File: config.mk
export PLATFORM = asap7
export DESIGN_NAME = redmule_boot_ctrl
export DESIGN_NICKNAME = d
export VERILOG_FILES = /design/src/rtl/redmule_boot_ctrl.sv
export SDC_FILE = /design/constraint.sdc
export NUM_CORES = 1
export LEC_CHECK = 0
export ABC_AREA = 1
export ABC_CLOCK_PERIOD_IN_PS = 320
export BUFFER_PORTS_ARGS = -buffer_cell BUFx2_ASAP7_75t_R
export CAP_MARGIN = 25
export CORE_MARGIN = 1
export CORE_UTILIZATION = 40
export CORNER = TC
export DETAILED_ROUTE_END_ITERATION = 10
export PLACE_DENSITY = 0.65
export SYNTH_ARGS = -nofsm -noshare
export SYNTH_HDL_FRONTEND = slang
export SYNTH_SLANG_ARGS = --single-unit
File: constraint.sdc
# times in ps, capacitances in fF
create_clock -name clk_i -period 320 [get_ports clk_i]
set_clock_uncertainty 5 [all_clocks]
set_input_delay 32 -clock clk_i [delete_from_list [all_inputs] [get_ports clk_i]]
set_output_delay 32 -clock clk_i [all_outputs]
set_load 2 [all_outputs]
File: src/rtl/redmule_boot_ctrl.sv
// Boot/reset sequencer for the RedMulE top levels: drives a double core reset,
// a settle window and fetch enable, then watches for end-of-computation with
// an optional watchdog. All DUT-facing outputs come straight from flops.
module redmule_boot_ctrl #(
    parameter int unsigned RST1_CYCLES    = 20,
    parameter int unsigned REL_CYCLES     = 10,
    parameter int unsigned RST2_CYCLES    = 10,
    parameter int unsigned SETTLE_CYCLES  = 100,
    parameter int unsigned TIMEOUT_CYCLES = 0,
    parameter int unsigned CNT_W          = 32
) (
    input  logic             clk_i,
    input  logic             rst_i,
    input  logic             restart_i,
    input  logic             eoc_i,
    input  logic [31:0]      exit_code_i,
    output logic             core_rst_no,
    output logic             fetch_enable_o,
    output logic             busy_o,
    output logic             done_o,
    output logic             timeout_o,
    output logic [31:0]      exit_code_o,
    output logic [CNT_W-1:0] run_cycles_o
);

    localparam logic [2:0] RST1      = 3'd0;
    localparam logic [2:0] REL       = 3'd1;
    localparam logic [2:0] RST2      = 3'd2;
    localparam logic [2:0] SETTLE    = 3'd3;
    localparam logic [2:0] RUN       = 3'd4;
    localparam logic [2:0] IDLE_DONE = 3'd5;
    localparam logic [2:0] TIMEOUT   = 3'd6;

    localparam logic [31:0] RST1_LAST   = 32'(RST1_CYCLES - 1);
    localparam logic [31:0] REL_LAST    = 32'(REL_CYCLES - 1);
    localparam logic [31:0] RST2_LAST   = 32'(RST2_CYCLES - 1);
    localparam logic [31:0] SETTLE_LAST = 32'(SETTLE_CYCLES - 1);

    generate
        if (RST1_CYCLES < 1)   begin : g_chk_rst1   $error("RST1_CYCLES must be >= 1");   end
        if (REL_CYCLES < 1)    begin : g_chk_rel    $error("REL_CYCLES must be >= 1");    end
        if (RST2_CYCLES < 1)   begin : g_chk_rst2   $error("RST2_CYCLES must be >= 1");   end
        if (SETTLE_CYCLES < 1) begin : g_chk_settle $error("SETTLE_CYCLES must be >= 1"); end
    endgenerate

    logic [2:0]  state;
    logic [31:0] phase;
    // The reset/restart edge counts as cycle -1, so the phase counter is
    // frozen for the first cycle after it; this makes RST1 span cycles 0..N-1.
    logic        hold;
    logic        wd_hit;

    // Watchdog fires on the last allowed RUN cycle (disabled when limit is 0).
    always_comb begin
        wd_hit = 1'b0;
        if (TIMEOUT_CYCLES != 0)
            wd_hit = (run_cycles_o == CNT_W'(TIMEOUT_CYCLES - 1));
    end

    // Sequencer state, phase counter and all registered outputs.
    always_ff @(posedge clk_i) begin
        if (rst_i || restart_i) begin
            state          <= RST1;
            phase          <= '0;
            hold           <= 1'b1;
            core_rst_no    <= 1'b0;
            fetch_enable_o <= 1'b0;
            busy_o         <= 1'b1;
            done_o         <= 1'b0;
            timeout_o      <= 1'b0;
            exit_code_o    <= '0;
            run_cycles_o   <= '0;
        end else begin
            hold <= 1'b0;
            case (state)
                RST1: if (!hold) begin
                    if (phase == RST1_LAST) begin
                        state       <= REL;
                        phase       <= '0;
                        core_rst_no <= 1'b1;
                    end else begin
                        phase <= phase + 32'd1;
                    end
                end
                REL: begin
                    if (phase == REL_LAST) begin
                        state       <= RST2;
                        phase       <= '0;
                        core_rst_no <= 1'b0;
                    end else begin
                        phase <= phase + 32'd1;
                    end
                end
                RST2: begin
                    if (phase == RST2_LAST) begin
                        state       <= SETTLE;
                        phase       <= '0;
                        core_rst_no <= 1'b1;
                    end else begin
                        phase <= phase + 32'd1;
                    end
                end
                SETTLE: begin
                    if (phase == SETTLE_LAST) begin
                        state          <= RUN;
                        phase          <= '0;
                        fetch_enable_o <= 1'b1;
                    end else begin
                        phase <= phase + 32'd1;
                    end
                end
                RUN: begin
                    if (run_cycles_o != '1)
                        run_cycles_o <= run_cycles_o + 1'b1;
                    if (eoc_i) begin
                        state          <= IDLE_DONE;
                        done_o         <= 1'b1;
                        exit_code_o    <= exit_code_i;
                        fetch_enable_o <= 1'b0;
                        busy_o         <= 1'b0;
                    end else if (wd_hit) begin
                        state          <= TIMEOUT;
                        timeout_o      <= 1'b1;
                        fetch_enable_o <= 1'b0;
                        core_rst_no    <= 1'b0;
                        busy_o         <= 1'b0;
                    end
                end
                IDLE_DONE, TIMEOUT: begin
                    state <= state;
                end
                default: begin
                    state <= RST1;
                    phase <= '0;
                end
            endcase
        end
    end

endmodule

**Word-level counts from Yosys, hierarchy flattened**

Cells that the tools add are included.

- Logic and storage cells: 63
- Bits of input ports: 36
- Flip-flop bits (word level): 104
- Output and inout bits: 69

- Bitwise gates (word level): 2
- Equal/unequal tests: 16
- Mux-type cells: 21
- $add $sub $neg: 2
- Reductions and logical operators: 13

Operator list:

| cell | count |
|---|---|
| 32-bit 2-to-1 mux | 4 |
| 32-bit case mux with 4 select lines | 1 |
| 32-bit by 1-bit adder with 32-bit output (second input constant) | 2 |
| 32-bit by 4-bit equality test with 1-bit output (second input constant) | 1 |
| 32-bit by 5-bit equality test with 1-bit output (second input constant) | 1 |
| 32-bit by 7-bit equality test with 1-bit output (second input constant) | 1 |
| 32-bit inequality test (second input constant) | 1 |
| 3-bit 2-to-1 mux | 6 |
| 3-bit case mux with 6 select lines | 1 |
| 2-bit inequality test (second input constant) | 6 |
| 3-bit equality test (second input constant) | 3 |
| 1-bit 2-to-1 mux | 7 |
| 7-bit AND reduction | 1 |
| 3-bit by 2-bit equality test with 1-bit output (second input constant) | 2 |
| 2-bit AND reduction | 3 |
| 5-bit AND reduction | 1 |
| 2-bit OR reduction | 2 |
| 3-bit by 1-bit equality test with 1-bit output (second input constant) | 1 |
| 3-bit zero test | 1 |
| 1-bit case mux with 3 select lines | 1 |
| 3-bit AND reduction | 1 |
| 3-bit nonzero test | 1 |
| 3-bit OR reduction | 1 |
| 1-bit NOT | 2 |
| 3 further kinds | 3 |

**Logic depth before layout (Yosys ltp)**

Gate-level depths: netlist (run 1).

- Depth in word-level cells: 4
- Gate-level depth with buffers: 10
- Depth with buffers taken out: 10

**Worst setup path after synthesis (run 1)**

Ideal clock, no wire load.

- Path kind: register -> register
- From: reg run_cycles_o[1]
- To: reg run_cycles_o[25]
- Cell stages (with the launch flop): 10
- Required time: 296.6 ps
- Setup time: 18.4 ps
- Period minus slack after synthesis: 298.9 ps
- Setup slack: 21.1 ps
- Data arrival time: 275.6 ps
- Path through: DFFHQNx1 NOR2x2 NAND2x2 NOR2x2 NAND2x2 OAI21x1 NOR2x2 NAND2x2 AND2x2 OA21x2

- Longest elaborated chain between the ends: 2
- Elaborated cells between the ends (all ways): 3
- Classes of those cells: add/sub (1); eq/ne (1); reduce/logical (1)

Ends and longest elaborated chain:

| element | RTL line | text |
|---|---|---|
| from (decl) | 23 | `output logic [CNT_W-1:0] run_cycles_o` |
| from (signal assigned) | 114 | `run_cycles_o <= run_cycles_o + 1'b1;` |
| parallel branches: the longest is 2 deep, another holds 32-bit by 1-bit adder with 32-bit output | - |  |

Parallel ways; which one is timed is not known.
A chain may end at the register's enable or synchronous reset.

**Worst setup path after layout (run 1)**

- From: reg state[1]
- To: reg phase[10]

- Longest elaborated chain between the ends: 4
- Elaborated cells between the ends (all ways): 13
- Classes of those cells: eq/ne (7); mux (1); bitwise (1); reduce/logical (4)

Ends and longest elaborated chain:

| element | RTL line | text |
|---|---|---|
| from (decl) | 46 | `logic [2:0] state;` |
| from (signal assigned) | 130 | `state <= state;` |
| parallel branches: the longest is 4 deep, another holds 32-bit case mux with 4 select lines | - |  |
| to (signal assigned) | 82 | `phase <= phase + 32'd1;` |
| to (signal assigned) | 91 | `phase <= phase + 32'd1;` |
| to (signal assigned) | 100 | `phase <= phase + 32'd1;` |
| to (decl) | 47 | `logic [31:0] phase;` |

Parallel ways; which one is timed is not known.

==> results of run 1 <==
-- metal layers --
metal	global-route usage, %	wire (um)	vias to the layer above
M7	0	0	-
M6	0	0	0
M5	2.150	54	0
M4	1.710	96	71
M3	15.17	766	245
M2	16.92	636	3096
M1	-	-	2499
-- report_power, final --
| part | switching (mW) | internal (mW) | total [mW] |
|---|---|---|---|
| registers | 0.000291 | 0.381 | 0.382 |
| clock network | 0.147 | 0.0713 | 0.219 |
| logic | 0.0186 | 0.0215 | 0.0401 |
-- synthesized netlist by cell type --
library cell | n | share of area (%)
INVx2 | 4 | 0.29
OR2x2 | 2 | 0.22
OR3x1 | 7 | 0.77
NAND2x1 | 74 | 8.1
AOI21x1 | 28 | 4.1
AND2x4 | 1 | 0.18
AND4x2 | 1 | 0.15
AND3x1 | 41 | 4.5
BUFx3 | 1 | 0.11
NAND3x2 | 2 | 0.73
NAND3x1 | 9 | 1.8
OAI21x1 | 16 | 2.3
OR5x1 | 1 | 0.15
DFFHQNx1 | 104 | 38
NAND2x2 | 4 | 0.73
INVx1 | 121 | 6.6
OA21x2 | 84 | 11
XOR2x2 | 3 | 0.60
NOR2x1 | 82 | 9.0
BUFx6f | 2 | 0.37
AND2x2 | 27 | 3.0
TIELOx1 | 1 | 0.055
OA211x2 | 3 | 0.44
OR4x1 | 5 | 0.64
AOI211x1 | 1 | 0.22
NOR3x1 | 6 | 1.2
BUFx2 | 16 | 1.5
AO21x1 | 22 | 2.4
NOR2x2 | 5 | 0.91
AND4x1 | 1 | 0.13
-- final timing paths --
check / startpoint / end / slack (ps) / depth (start not counted)
setup / recovery: state[1] / phase[10] / 6 / 8
hold / removal: eoc_i / fetch_enable_o / 4 / 4
setup reg to reg: state[1] / phase[10] / 6 / 8
hold reg to reg: run_cycles_o[22] / run_cycles_o[22] / 52 / 1
-- cells by family (layout without fill, tap and decap cells) --
| logic type | Yosys count | count (layout) | share of synthesized area, % |
|---|---|---|---|
| AO/OA/AOI/OAI | 154 | 154 | 20.26 |
| XOR/XNOR | 3 | 3 | 0.6033 |
| buffers and inverters | 144 | 340 | 8.867 |
| flip-flops | 104 | 104 | 38.03 |
| other | 1 | 1 | 0.05484 |
| AND/OR/NAND/NOR | 268 | 268 | 32.19 |
-- metrics by stage --
stage	area [um2]	cells	util (%)	setup TNS (ps)
after CTS	98.21	972	49.63	0
after global placement	91.05	887	46.01	0
after global routing	98.46	974	49.76	-5.391
final	98.46	974	49.76	0
after floorplan	79.75	674	-	0
after detailed placement	91.05	887	46.01	0
-- timing repair --
item / in CTS / in global routing
gates resized for setup: 0 / 2
setup buffers: 0 / 2
hold buffers: 69 / 0
endpoints found under the hold margin: 35 / 0
endpoints found under the setup margin: 0 / 14
-- sequential cells by signal, summed over array words and instances (netlist names) --
register,flops
fetch_enable_o,1
busy_o,1
phase,32
exit_code_o,32
hold,1
done_o,1
core_rst_no,1
state,3
run_cycles_o,32
-- final cells by class --
cell class,instances,area [um2]
sequential,104,30.34
tie,1,0.04374
fill,1014,99.42
tap,104,3.033
multi-input combinational,425,42.37
clock buffer,10,1.035
inverter,125,5.526
timing repair buffer,199,15.02
clock inverter,6,1.094
-- layout by cell type, fill, tap and decap left out, types with 2 or more instances in the layout --
cell type / instances
OR2x2: 2
AOI21x1: 28
OAI21x1: 16
OR4x1: 5
BUFx3: 25
OR3x1: 7
NAND3x1: 9
NOR3x1: 6
NOR2x1: 82
NAND2x2: 5
AND2x2: 27
NOR2x2: 5
AO21x1: 22
BUFx2: 172
INVx6: 3
NAND3x2: 2
DFFHQNx1: 103
BUFx4: 9
AND3x1: 41
OA21x2: 84
BUFx6f: 2
INVx1: 121
INVx2: 4
OA211x2: 3
XOR2x2: 3
NAND2x1: 73
-- worst min-delay path, delay by kind of cell --
| family | cells | cell delay [ps] |
|---|---|---|
| buffers and inverters | 2 | 32 |
| AO/OA/AOI/OAI | 2 | 30 |
==> metrics.csv, run 1 <==
stage,metric,value,unit
timing,Slew Limit Fails,0,
placement,placed wire-length estimate,1132,um
power_and_ir_drop,peak supply drop,2.649,mV
global_route,wire length of the first global-routing pass,2598,um
cells_and_area,proportion of layout cells with a drive suffix above 1,40.57,%
routing,vias per cell,6.069,
synth,Syn Inst Count,674,
cells_and_area,Antenna Cells,0,
cells_and_area,area growth from synthesis to layout,23.45,%
critical_path,Top Family by Delay on Critical Path,simple AND/OR/NAND/NOR gates,
outcome,status,"complete, no violations",
synth,yosys warns,1,
floorplan,Rows,52,
timing,Setup-failing EPs final,0,
placement,Post-Place Setup Slack,5.429,ps
timing,fmax,3184,MHz
timing,RSZ-0062 raised after global routing,true,
floorplan,Die X-Extent,16.12,um
critical_path,critical-path maximum fanout,5,
critical_path,CP endpoint kind,register,
floorplan,core area,197.9,um2
power_and_ir_drop,Overall Power,640.4,uW
critical_path,CP Data Arrival Time,367,ps
power_and_ir_drop,Power Dens Cells,6505,nW/um2
global_route,Total GRT Usage,7.415,%
critical_path,crit path cell chain,NAND2x1 > OA21x2 > NOR2x1 > NOR2x1 > AND2x2 > NAND2x1 > NOR2x1 > OA21x2,
routing,Vias,5911,
flow_run,MaxCap Viol Count,0,
timing,Slew @ Worst Pin,184.7,ps
synth,post-synthesis sequential area ratio,38.03,%
critical_path,"Slowest-stage cell, CP",DFFHQNx1,
timing,Min Hold Slack,4.000,ps
clock_network,Skew-Pair Late Insertion Delay,70,ps
cells_and_area,Final nets,901,
synth,"FF+latch count, synth",104,
routing,Pre-antenna DRT Iters,3,
global_route,GR Overflow Total,0,
global_route,number of global-route vias before repair,5808,
timing,Rel. slew slack,42.29,%
synth,post-synthesis cell area,79.75,um2
routing,Total Wirelength,1554,um
critical_path,kind of critical path,reg -> reg,
placement,GPL Wtd Cong,0.5592,
clock_network,H-tree Lvls,3,
floorplan,Die ar.,259.9,um2
power_and_ir_drop,Pleak,94.72,nW
placement,# port buffers,103,
critical_path,CP max stage delay,77,ps
critical_path,WP buf/inv,0,
global_route,largest net degree at the start of global routing,64,
critical_path,crit path launch type,register,
floorplan,initial core utilization,40.30,%
routing,drt drc,0,
timing,Final Hold Vio Count,0,
routing,Iter 0 DRT Violations,122,
clock_network,clock sink total,104,
timing,Tcrit/Tclk final,98.15,%
clock_network,cts bufs inserted,9,
floorplan,chip height,16.12,um
critical_path,Crit path required time,372,ps
routing,drt wl/cell,1.595,um
timing,min Tclk post-route,314.1,ps
critical_path,Crit path top cell by count,NOR2x1,
synth,Mean Syn Cell Area,0.1183,um2
clock_network,CTS root buf,BUFx4,
synth,distinct cell type count after synthesis,30,
synth,Mapped Nets,710,
routing,Routed Antenna Nets,0,
floorplan,io pins,105,
clock_network,CTS tree,done,
clock_network,Clock transition at path regs,33,ps
clock_network,Max clock buf depth,2,
timing,Setup WS post-layout,5.907,ps
min_path,HP Class,in -> reg,
Note: power is estimated with default switching activity, not from simulation.
==> run 2, diff against run 1 <==
--- a/config.mk
+++ b/config.mk
@@ -9,6 +9,7 @@
 export ABC_CLOCK_PERIOD_IN_PS = 320
 export BUFFER_PORTS_ARGS = -buffer_cell BUFx2_ASAP7_75t_R
 export CAP_MARGIN = 25
+export CORE_ASPECT_RATIO = 0.5
 export CORE_MARGIN = 1
 export CORE_UTILIZATION = 40
 export CORNER = TC
==> metrics.csv, run 2 (synthesis gave the netlist of run 1 again) <==
stage,metric,value,unit,change
outcome,status,"complete, no violations",,
min_path,HP Class,in -> reg,,
cells_and_area,area growth from synthesis to layout,23.77,%,
cells_and_area,final core occ,50.96,%,+1.2 points
power_and_ir_drop,clock share of power,40.1,%,+6.0 points
cells_and_area,Antenna Cells,0,,unchanged
floorplan,initial core utilization,41.18,%,+0.87 points
routing,WL M4,104,um,+8.3%
cells_and_area,post-route cell area,98.71,um2,+0.25%
power_and_ir_drop,combinational share of power,5.8,%,-0.5 points
clock_network,H-tree Lvls,3,,unchanged
power_and_ir_drop,Flop pwr share,54.1,%,-5.5 points
clock_network,Skew-Pair Late Insertion Delay,70,ps,about the same
critical_path,CP Data Arrival Time,362,ps,-5 ps
critical_path,worst setup path start,run_cycles_o[1],,
cells_and_area,most frequent cells in the layout,"173 x BUFx2, 121 x INVx1, 101 x DFFHQNx1",,
global_route,number of global-route vias before repair,5721,,-1.5%
cells_and_area,"most common cell after layout, fill and taps aside",BUFx2,,
timing,Setup-failing EPs final,0,,unchanged
power_and_ir_drop,switching part of the total power,23.41,%,-2.5 points
power_and_ir_drop,Pleak,97.40,nW,+2.8%
routing,vias per cell,6.255,,+3.1%
power_and_ir_drop,peak supply drop,3.073,mV,+16%
flow_run,MaxCap Viol Count,0,,unchanged
floorplan,io pins,105,,unchanged
global_route,Total GRT Usage,7.241,%,-0.17 points
clock_network,CTS root buf,BUFx4,,
cells_and_area,top flop regs,"exit_code_o (32), phase (32), run_cycles_o (32)",,
placement,dpl cell area,90.26,um2,-0.86%
clock_network,CTS tree,done,,
timing,Rel. slew slack,68.97,%,+27 points
critical_path,worst r2r src,run_cycles_o[1],,
power_and_ir_drop,Net Sw Power,165.3,uW,-0.54%
critical_path,critical-path maximum fanout,9,,+4
power_and_ir_drop,Power Dens Cells,7151,nW/um2,+9.9%
power_and_ir_drop,Overall Power,705.9,uW,+10%
clock_network,cts bufs inserted,9,,unchanged
floorplan,chip height,11.99,um,-26%
routing,wl on M2,653,um,+2.7%
cells_and_area,proportion of layout cells with a drive suffix above 1,41.19,%,+0.62 points
cells_and_area,Finished Layout Cells,946,,-2.9%
routing,Iter 0 DRT Violations,53,,-57%
floorplan,Die X-Extent,21.97,um,+36%
timing,Slew @ Worst Pin,99.29,ps,-85.39 ps
routing,WL M3,719,um,-6.1%
routing,drt drc,0,,unchanged
cells_and_area,Final nets,905,,+0.44%
critical_path,CP endpoint kind,register,,
placement,Placed Cells,856,,-3.5%
critical_path,crit path launch type,register,,
timing,Tcrit/Tclk final,96.84,%,-1.3 points
critical_path,Crit path required time,372,ps,about the same
cells_and_area,Sequential Area,30.37,um2,about the same
timing,RSZ-0062 raised after global routing,true,,
min_path,Worst Hold Launch,eoc_i,,
clock_network,Max clock buf depth,2,,unchanged
global_route,wire length of the first global-routing pass,2558,um,-1.5%
placement,# port buffers,103,,unchanged
routing,drt wl/cell,1.627,um,+2.0%
clock_network,Clock transition at path regs,36,ps,+3 ps
power_and_ir_drop,internal power,540.5,uW,+14%
placement,placed wire-length estimate,1135,um,+0.22%
routing,Total Wirelength,1539,um,-0.97%
routing,Routed Antenna Nets,0,,unchanged
critical_path,kind of critical path,reg -> reg,,
timing,Slew Limit Fails,0,,unchanged
clock_network,clock sink total,104,,unchanged
timing,fmax,3227,MHz,+1.4%
placement,GPL Wtd Cong,0.5773,,+3.2%
cells_and_area,Multi-input gate area,42.38,um2,about the same
timing,min Tclk post-route,309.9,ps,-4.197 ps
floorplan,core area,193.7,um2,-2.1%
global_route,largest net degree at the start of global routing,64,,unchanged
floorplan,Rows,36,,-31%
floorplan,Die ar.,263.3,um2,+1.3%
cells_and_area,# fillers,982,,-3.2%
global_route,GR Overflow Total,0,,unchanged
routing,Pre-antenna DRT Iters,2,,-1
timing,Final Hold Vio Count,0,,unchanged
routing,Vias,5917,,+0.10%
[run 2: power by group through the flow]
stage | Clock [mW] | Sequential (mW) | Combinational [mW]
after floorplan | 0 | 0.399 | 0.0162
after global placement | 0 | 0.399 | 0.0255
after detailed placement | 0 | 0.399 | 0.0254
after CTS | 0.288 | 0.382 | 0.0399
after global routing | 0.299 | 0.382 | 0.0428
final | 0.283 | 0.382 | 0.0408
[run 2: per-layer routing]
| layer | up-vias | share of wire [%] | global-route usage [%] |
|---|---|---|---|
| M6 | 0 | 0 | 0 |
| M5 | 0 | 4.0 | 2.265 |
| M7 | - | 0 | 0 |
| M3 | 231 | 47 | 14.01 |
| M4 | 90 | 6.8 | 2.294 |
| M2 | 3088 | 42 | 16.78 |
| M1 | 2508 | - | - |
[run 2: layout make-up]
type / count / area share (%)
Clock buffer: 12 / 2.024
Clock inverter: 4 / 0.7533
Inverter: 125 / 5.613
Multi-Input combinational cell: 425 / 42.94
Sequential cell: 104 / 30.77
Tap cell: 72 / 2.127
Tie cell: 1 / 0.04431
Timing Repair Buffer: 203 / 15.73
[run 2: path summary, 6_finish.rpt]
check / slack [ps] / cells after the start / endpoint
worst max-delay path: 10 / 10 / run_cycles_o[27]
worst min-delay path: 4 / 4 / state[2]
worst max register to register: 10 / 10 / run_cycles_o[27]
worst min register to register: 52 / 1 / run_cycles_o[19]
[run 2: timing repair]
action | in CTS | in global routing
endpoints found under the hold margin | 35 | 0
setup buffers | 0 | 4
endpoints found under the setup margin | 0 | 16
hold buffers | 70 | 0
resized for setup | 0 | 8
[run 2: critical path, stage by stage (launching register included)]
cell and delay, ps:
DFFHQNx1 71, NOR2x2 25, NAND2x2 23, NOR2x2 22
NAND2x2 16, OAI21x1 26, BUFx6f 33, NOR2x1 22
NAND2x1 19, AND2x2 24, NOR2x1 10
[run 2: through the flow]
| stage | setup WS (ps) | TNS, ps | hold slack [ps] |
|---|---|---|---|
| final | 10.10 | 0 | 3.827 |
| after global routing | -2.498 | -2.498 | 0.9819 |
| after CTS | 1.016 | 0 | 2.063 |
| after detailed placement | 4.020 | 0 | 53.54 |
| after global placement | 9.850 | 0 | 52.30 |
| after floorplan | 21.06 | 0 | 36.96 |
==> run 3, diff against run 2 <==
--- a/config.mk
+++ b/config.mk
@@ -6,7 +6,7 @@
 export NUM_CORES = 1
 export LEC_CHECK = 0
 export ABC_AREA = 1
-export ABC_CLOCK_PERIOD_IN_PS = 320
+export ABC_CLOCK_PERIOD_IN_PS = 380
 export BUFFER_PORTS_ARGS = -buffer_cell BUFx2_ASAP7_75t_R
 export CAP_MARGIN = 25
 export CORE_ASPECT_RATIO = 0.5
==> constraint.sdc (replaced) <==
# times in ps, capacitances in fF
create_clock -name clk_i -period 380 [get_ports clk_i]
set_clock_uncertainty 5 [all_clocks]
set_input_delay 38 -clock clk_i [delete_from_list [all_inputs] [get_ports clk_i]]
set_output_delay 38 -clock clk_i [all_outputs]
set_load 2 [all_outputs]
==> metrics.csv, run 3 (synthesis gave the netlist of run 1 again) <==
stage,metric,value,unit,change
timing,RSZ-0062 raised after global routing,false,,
clock_network,CTS root buf,BUFx4,,
timing,Slew Limit Fails,0,,unchanged
clock_network,H-tree Lvls,3,,unchanged
power_and_ir_drop,Pleak,90.72,nW,-6.9%
cells_and_area,Antenna Cells,0,,unchanged
routing,drt wl/cell,1.624,um,-0.20%
placement,GPL Wtd Cong,0.5615,,-2.7%
timing,Tcrit/Tclk final,90.05,%,-6.8 points
critical_path,Crit path required time,432,ps,+60 ps
routing,Vias,5840,,-1.3%
floorplan,Die ar.,263.3,um2,unchanged
timing,Final Hold Vio Count,0,,unchanged
global_route,largest net degree at the start of global routing,64,,unchanged
timing,Slew @ Worst Pin,180.6,ps,+81.31 ps
critical_path,kind of critical path,reg -> reg,,
floorplan,initial core utilization,41.18,%,unchanged
cells_and_area,most frequent cells in the layout,"173 x BUFx2, 121 x INVx1, 104 x DFFHQNx1",,
routing,Pre-antenna DRT Iters,4,,+2
timing,Setup WS post-layout,37.80,ps,+27.70 ps
routing,Iter 0 DRT Violations,82,,+55%
floorplan,Die X-Extent,21.97,um,unchanged
critical_path,Crit path top cell by count,NOR2x2,,
timing,Rel. slew slack,43.56,%,-25 points
clock_network,clock sink total,104,,unchanged
critical_path,CP endpoint kind,register,,
clock_network,Clock transition at path regs,32,ps,-3 ps
cells_and_area,area growth from synthesis to layout,20.44,%,
global_route,GR Overflow Total,0,,unchanged
routing,Routed Antenna Nets,0,,unchanged
cells_and_area,Multi-input gate area,42.31,um2,-0.17%
min_path,HP Class,in -> reg,,
outcome,status,"complete, no violations",,
cells_and_area,"most common cell after layout, fill and taps aside",BUFx2,,
cells_and_area,# fillers,1014,,+3.3%
clock_network,Post-CTS Setup Bufs,0,,unchanged
flow_run,MaxCap Viol Count,0,,unchanged
clock_network,post-cts sizing count,0,,unchanged
clock_network,Hold Buf Count CTS,69,,-1.4%
critical_path,critical-path maximum fanout,9,,unchanged
timing,Min Hold Slack,10.64,ps,+6.817 ps
clock_network,cts bufs inserted,9,,unchanged
placement,Post-Place Setup Slack,39.36,ps,+35.34 ps
critical_path,Top Family by Delay on Critical Path,simple AND/OR/NAND/NOR gates,,
routing,vias per cell,6.334,,+1.3%
critical_path,crit path cell chain,NOR2x2 > NAND2x2 > NOR2x2 > NAND2x2 > OAI21x1 > NOR2x2 > OR3x1 > BUFx2 > AOI21x1 > BUFx2,,
critical_path,"Slowest-stage cell, CP",DFFHQNx1,,
clock_network,CTS tree,done,,
global_route,Total GRT Usage,7.072,%,-0.17 points
floorplan,Rows,36,,unchanged
critical_path,CP Data Arrival Time,394,ps,+32 ps
cells_and_area,Sequential Area,30.33,um2,-0.14%
timing,TNS Setup,0,ps,unchanged
timing,fmax,2922,MHz,-9.4%
cells_and_area,proportion of layout cells with a drive suffix above 1,38.94,%,-2.2 points
critical_path,WP buf/inv,2,,+1
floorplan,core area,193.7,um2,unchanged
critical_path,crit path launch type,register,,
timing,min Tclk post-route,342.2,ps,+32.30 ps
critical_path,CP max stage delay,71,ps,about the same
floorplan,chip height,11.99,um,unchanged
power_and_ir_drop,peak supply drop,2.571,mV,-16%
global_route,wire length of the first global-routing pass,2513,um,-1.8%
timing,Setup-failing EPs final,0,,unchanged
clock_network,Max clock buf depth,2,,unchanged
cells_and_area,Final nets,881,,-2.7%
placement,# port buffers,103,,unchanged
cells_and_area,final core occ,49.59,%,-1.4 points
power_and_ir_drop,Power Dens Cells,5732,nW/um2,-20%
placement,placed wire-length estimate,1105,um,-2.6%
routing,Total Wirelength,1497,um,-2.7%
global_route,number of global-route vias before repair,5726,,+0.087%
critical_path,r2r setup slk,38,ps,+28 ps
cells_and_area,top flop regs,"exit_code_o (32), phase (32), run_cycles_o (32)",,
routing,drt drc,0,,unchanged
floorplan,io pins,105,,unchanged
clock_network,Skew-Pair Late Insertion Delay,70,ps,about the same
[run 3: cell count changes in the layout (fill, tap and decap cells not counted), sizes merged]
cell	before	now
CKINVDC	1	3
BUF	215	191
INV	128	126
[run 3: per-layer routing]
metal  wire length [um]  track usage [%]
M7                    0                0
M6                    0                0
M5                   63            2.173
M4                   96            2.308
M3                  696            13.97
M2                  640            16.00
[run 3: through the flow]
stage          power, mW  std cells  instance area, um2
6_report          0.5505        922               96.05
5_1_grt           0.5643        922               96.05
3_5_place_dp      0.3572        837               88.49
4_1_cts           0.5537        922               96.05
3_3_place_gp      0.3573        837               88.49
2_1_floorplan     0.3498        674               79.75
[run 3: power breakdown]
part           leakage [nW]  internal [mW]  switching [mW]  total (mW)
registers              22.7          0.321        0.000231       0.321
logic                  65.6         0.0176          0.0153      0.0330
clock network          2.40         0.0765           0.120       0.196
total                  90.7          0.415           0.135       0.551
[run 3: worst paths after layout]
kind                    from               end  cells after the start
max          run_cycles_o[1]  run_cycles_o[19]                     10
min reg2reg        phase[13]         phase[13]                      1
min                    eoc_i    fetch_enable_o                      4
max reg2reg  run_cycles_o[1]  run_cycles_o[19]                     10
[run 3: final cells by class]
class	instances	area share (%)
Multi-Input combinational cell	425	44.05
Sequential cell	104	31.57
Timing Repair Buffer	179	13.75
Inverter	125	5.753
Tap cell	72	2.186
Clock buffer	12	1.457
Clock inverter	4	1.184
Tie cell	1	0.04554
[run 3: worst min-delay path: stages]
cell	delay (ps)
BUFx2	14
BUFx2	19
AO21x1	19
AOI21x1	10
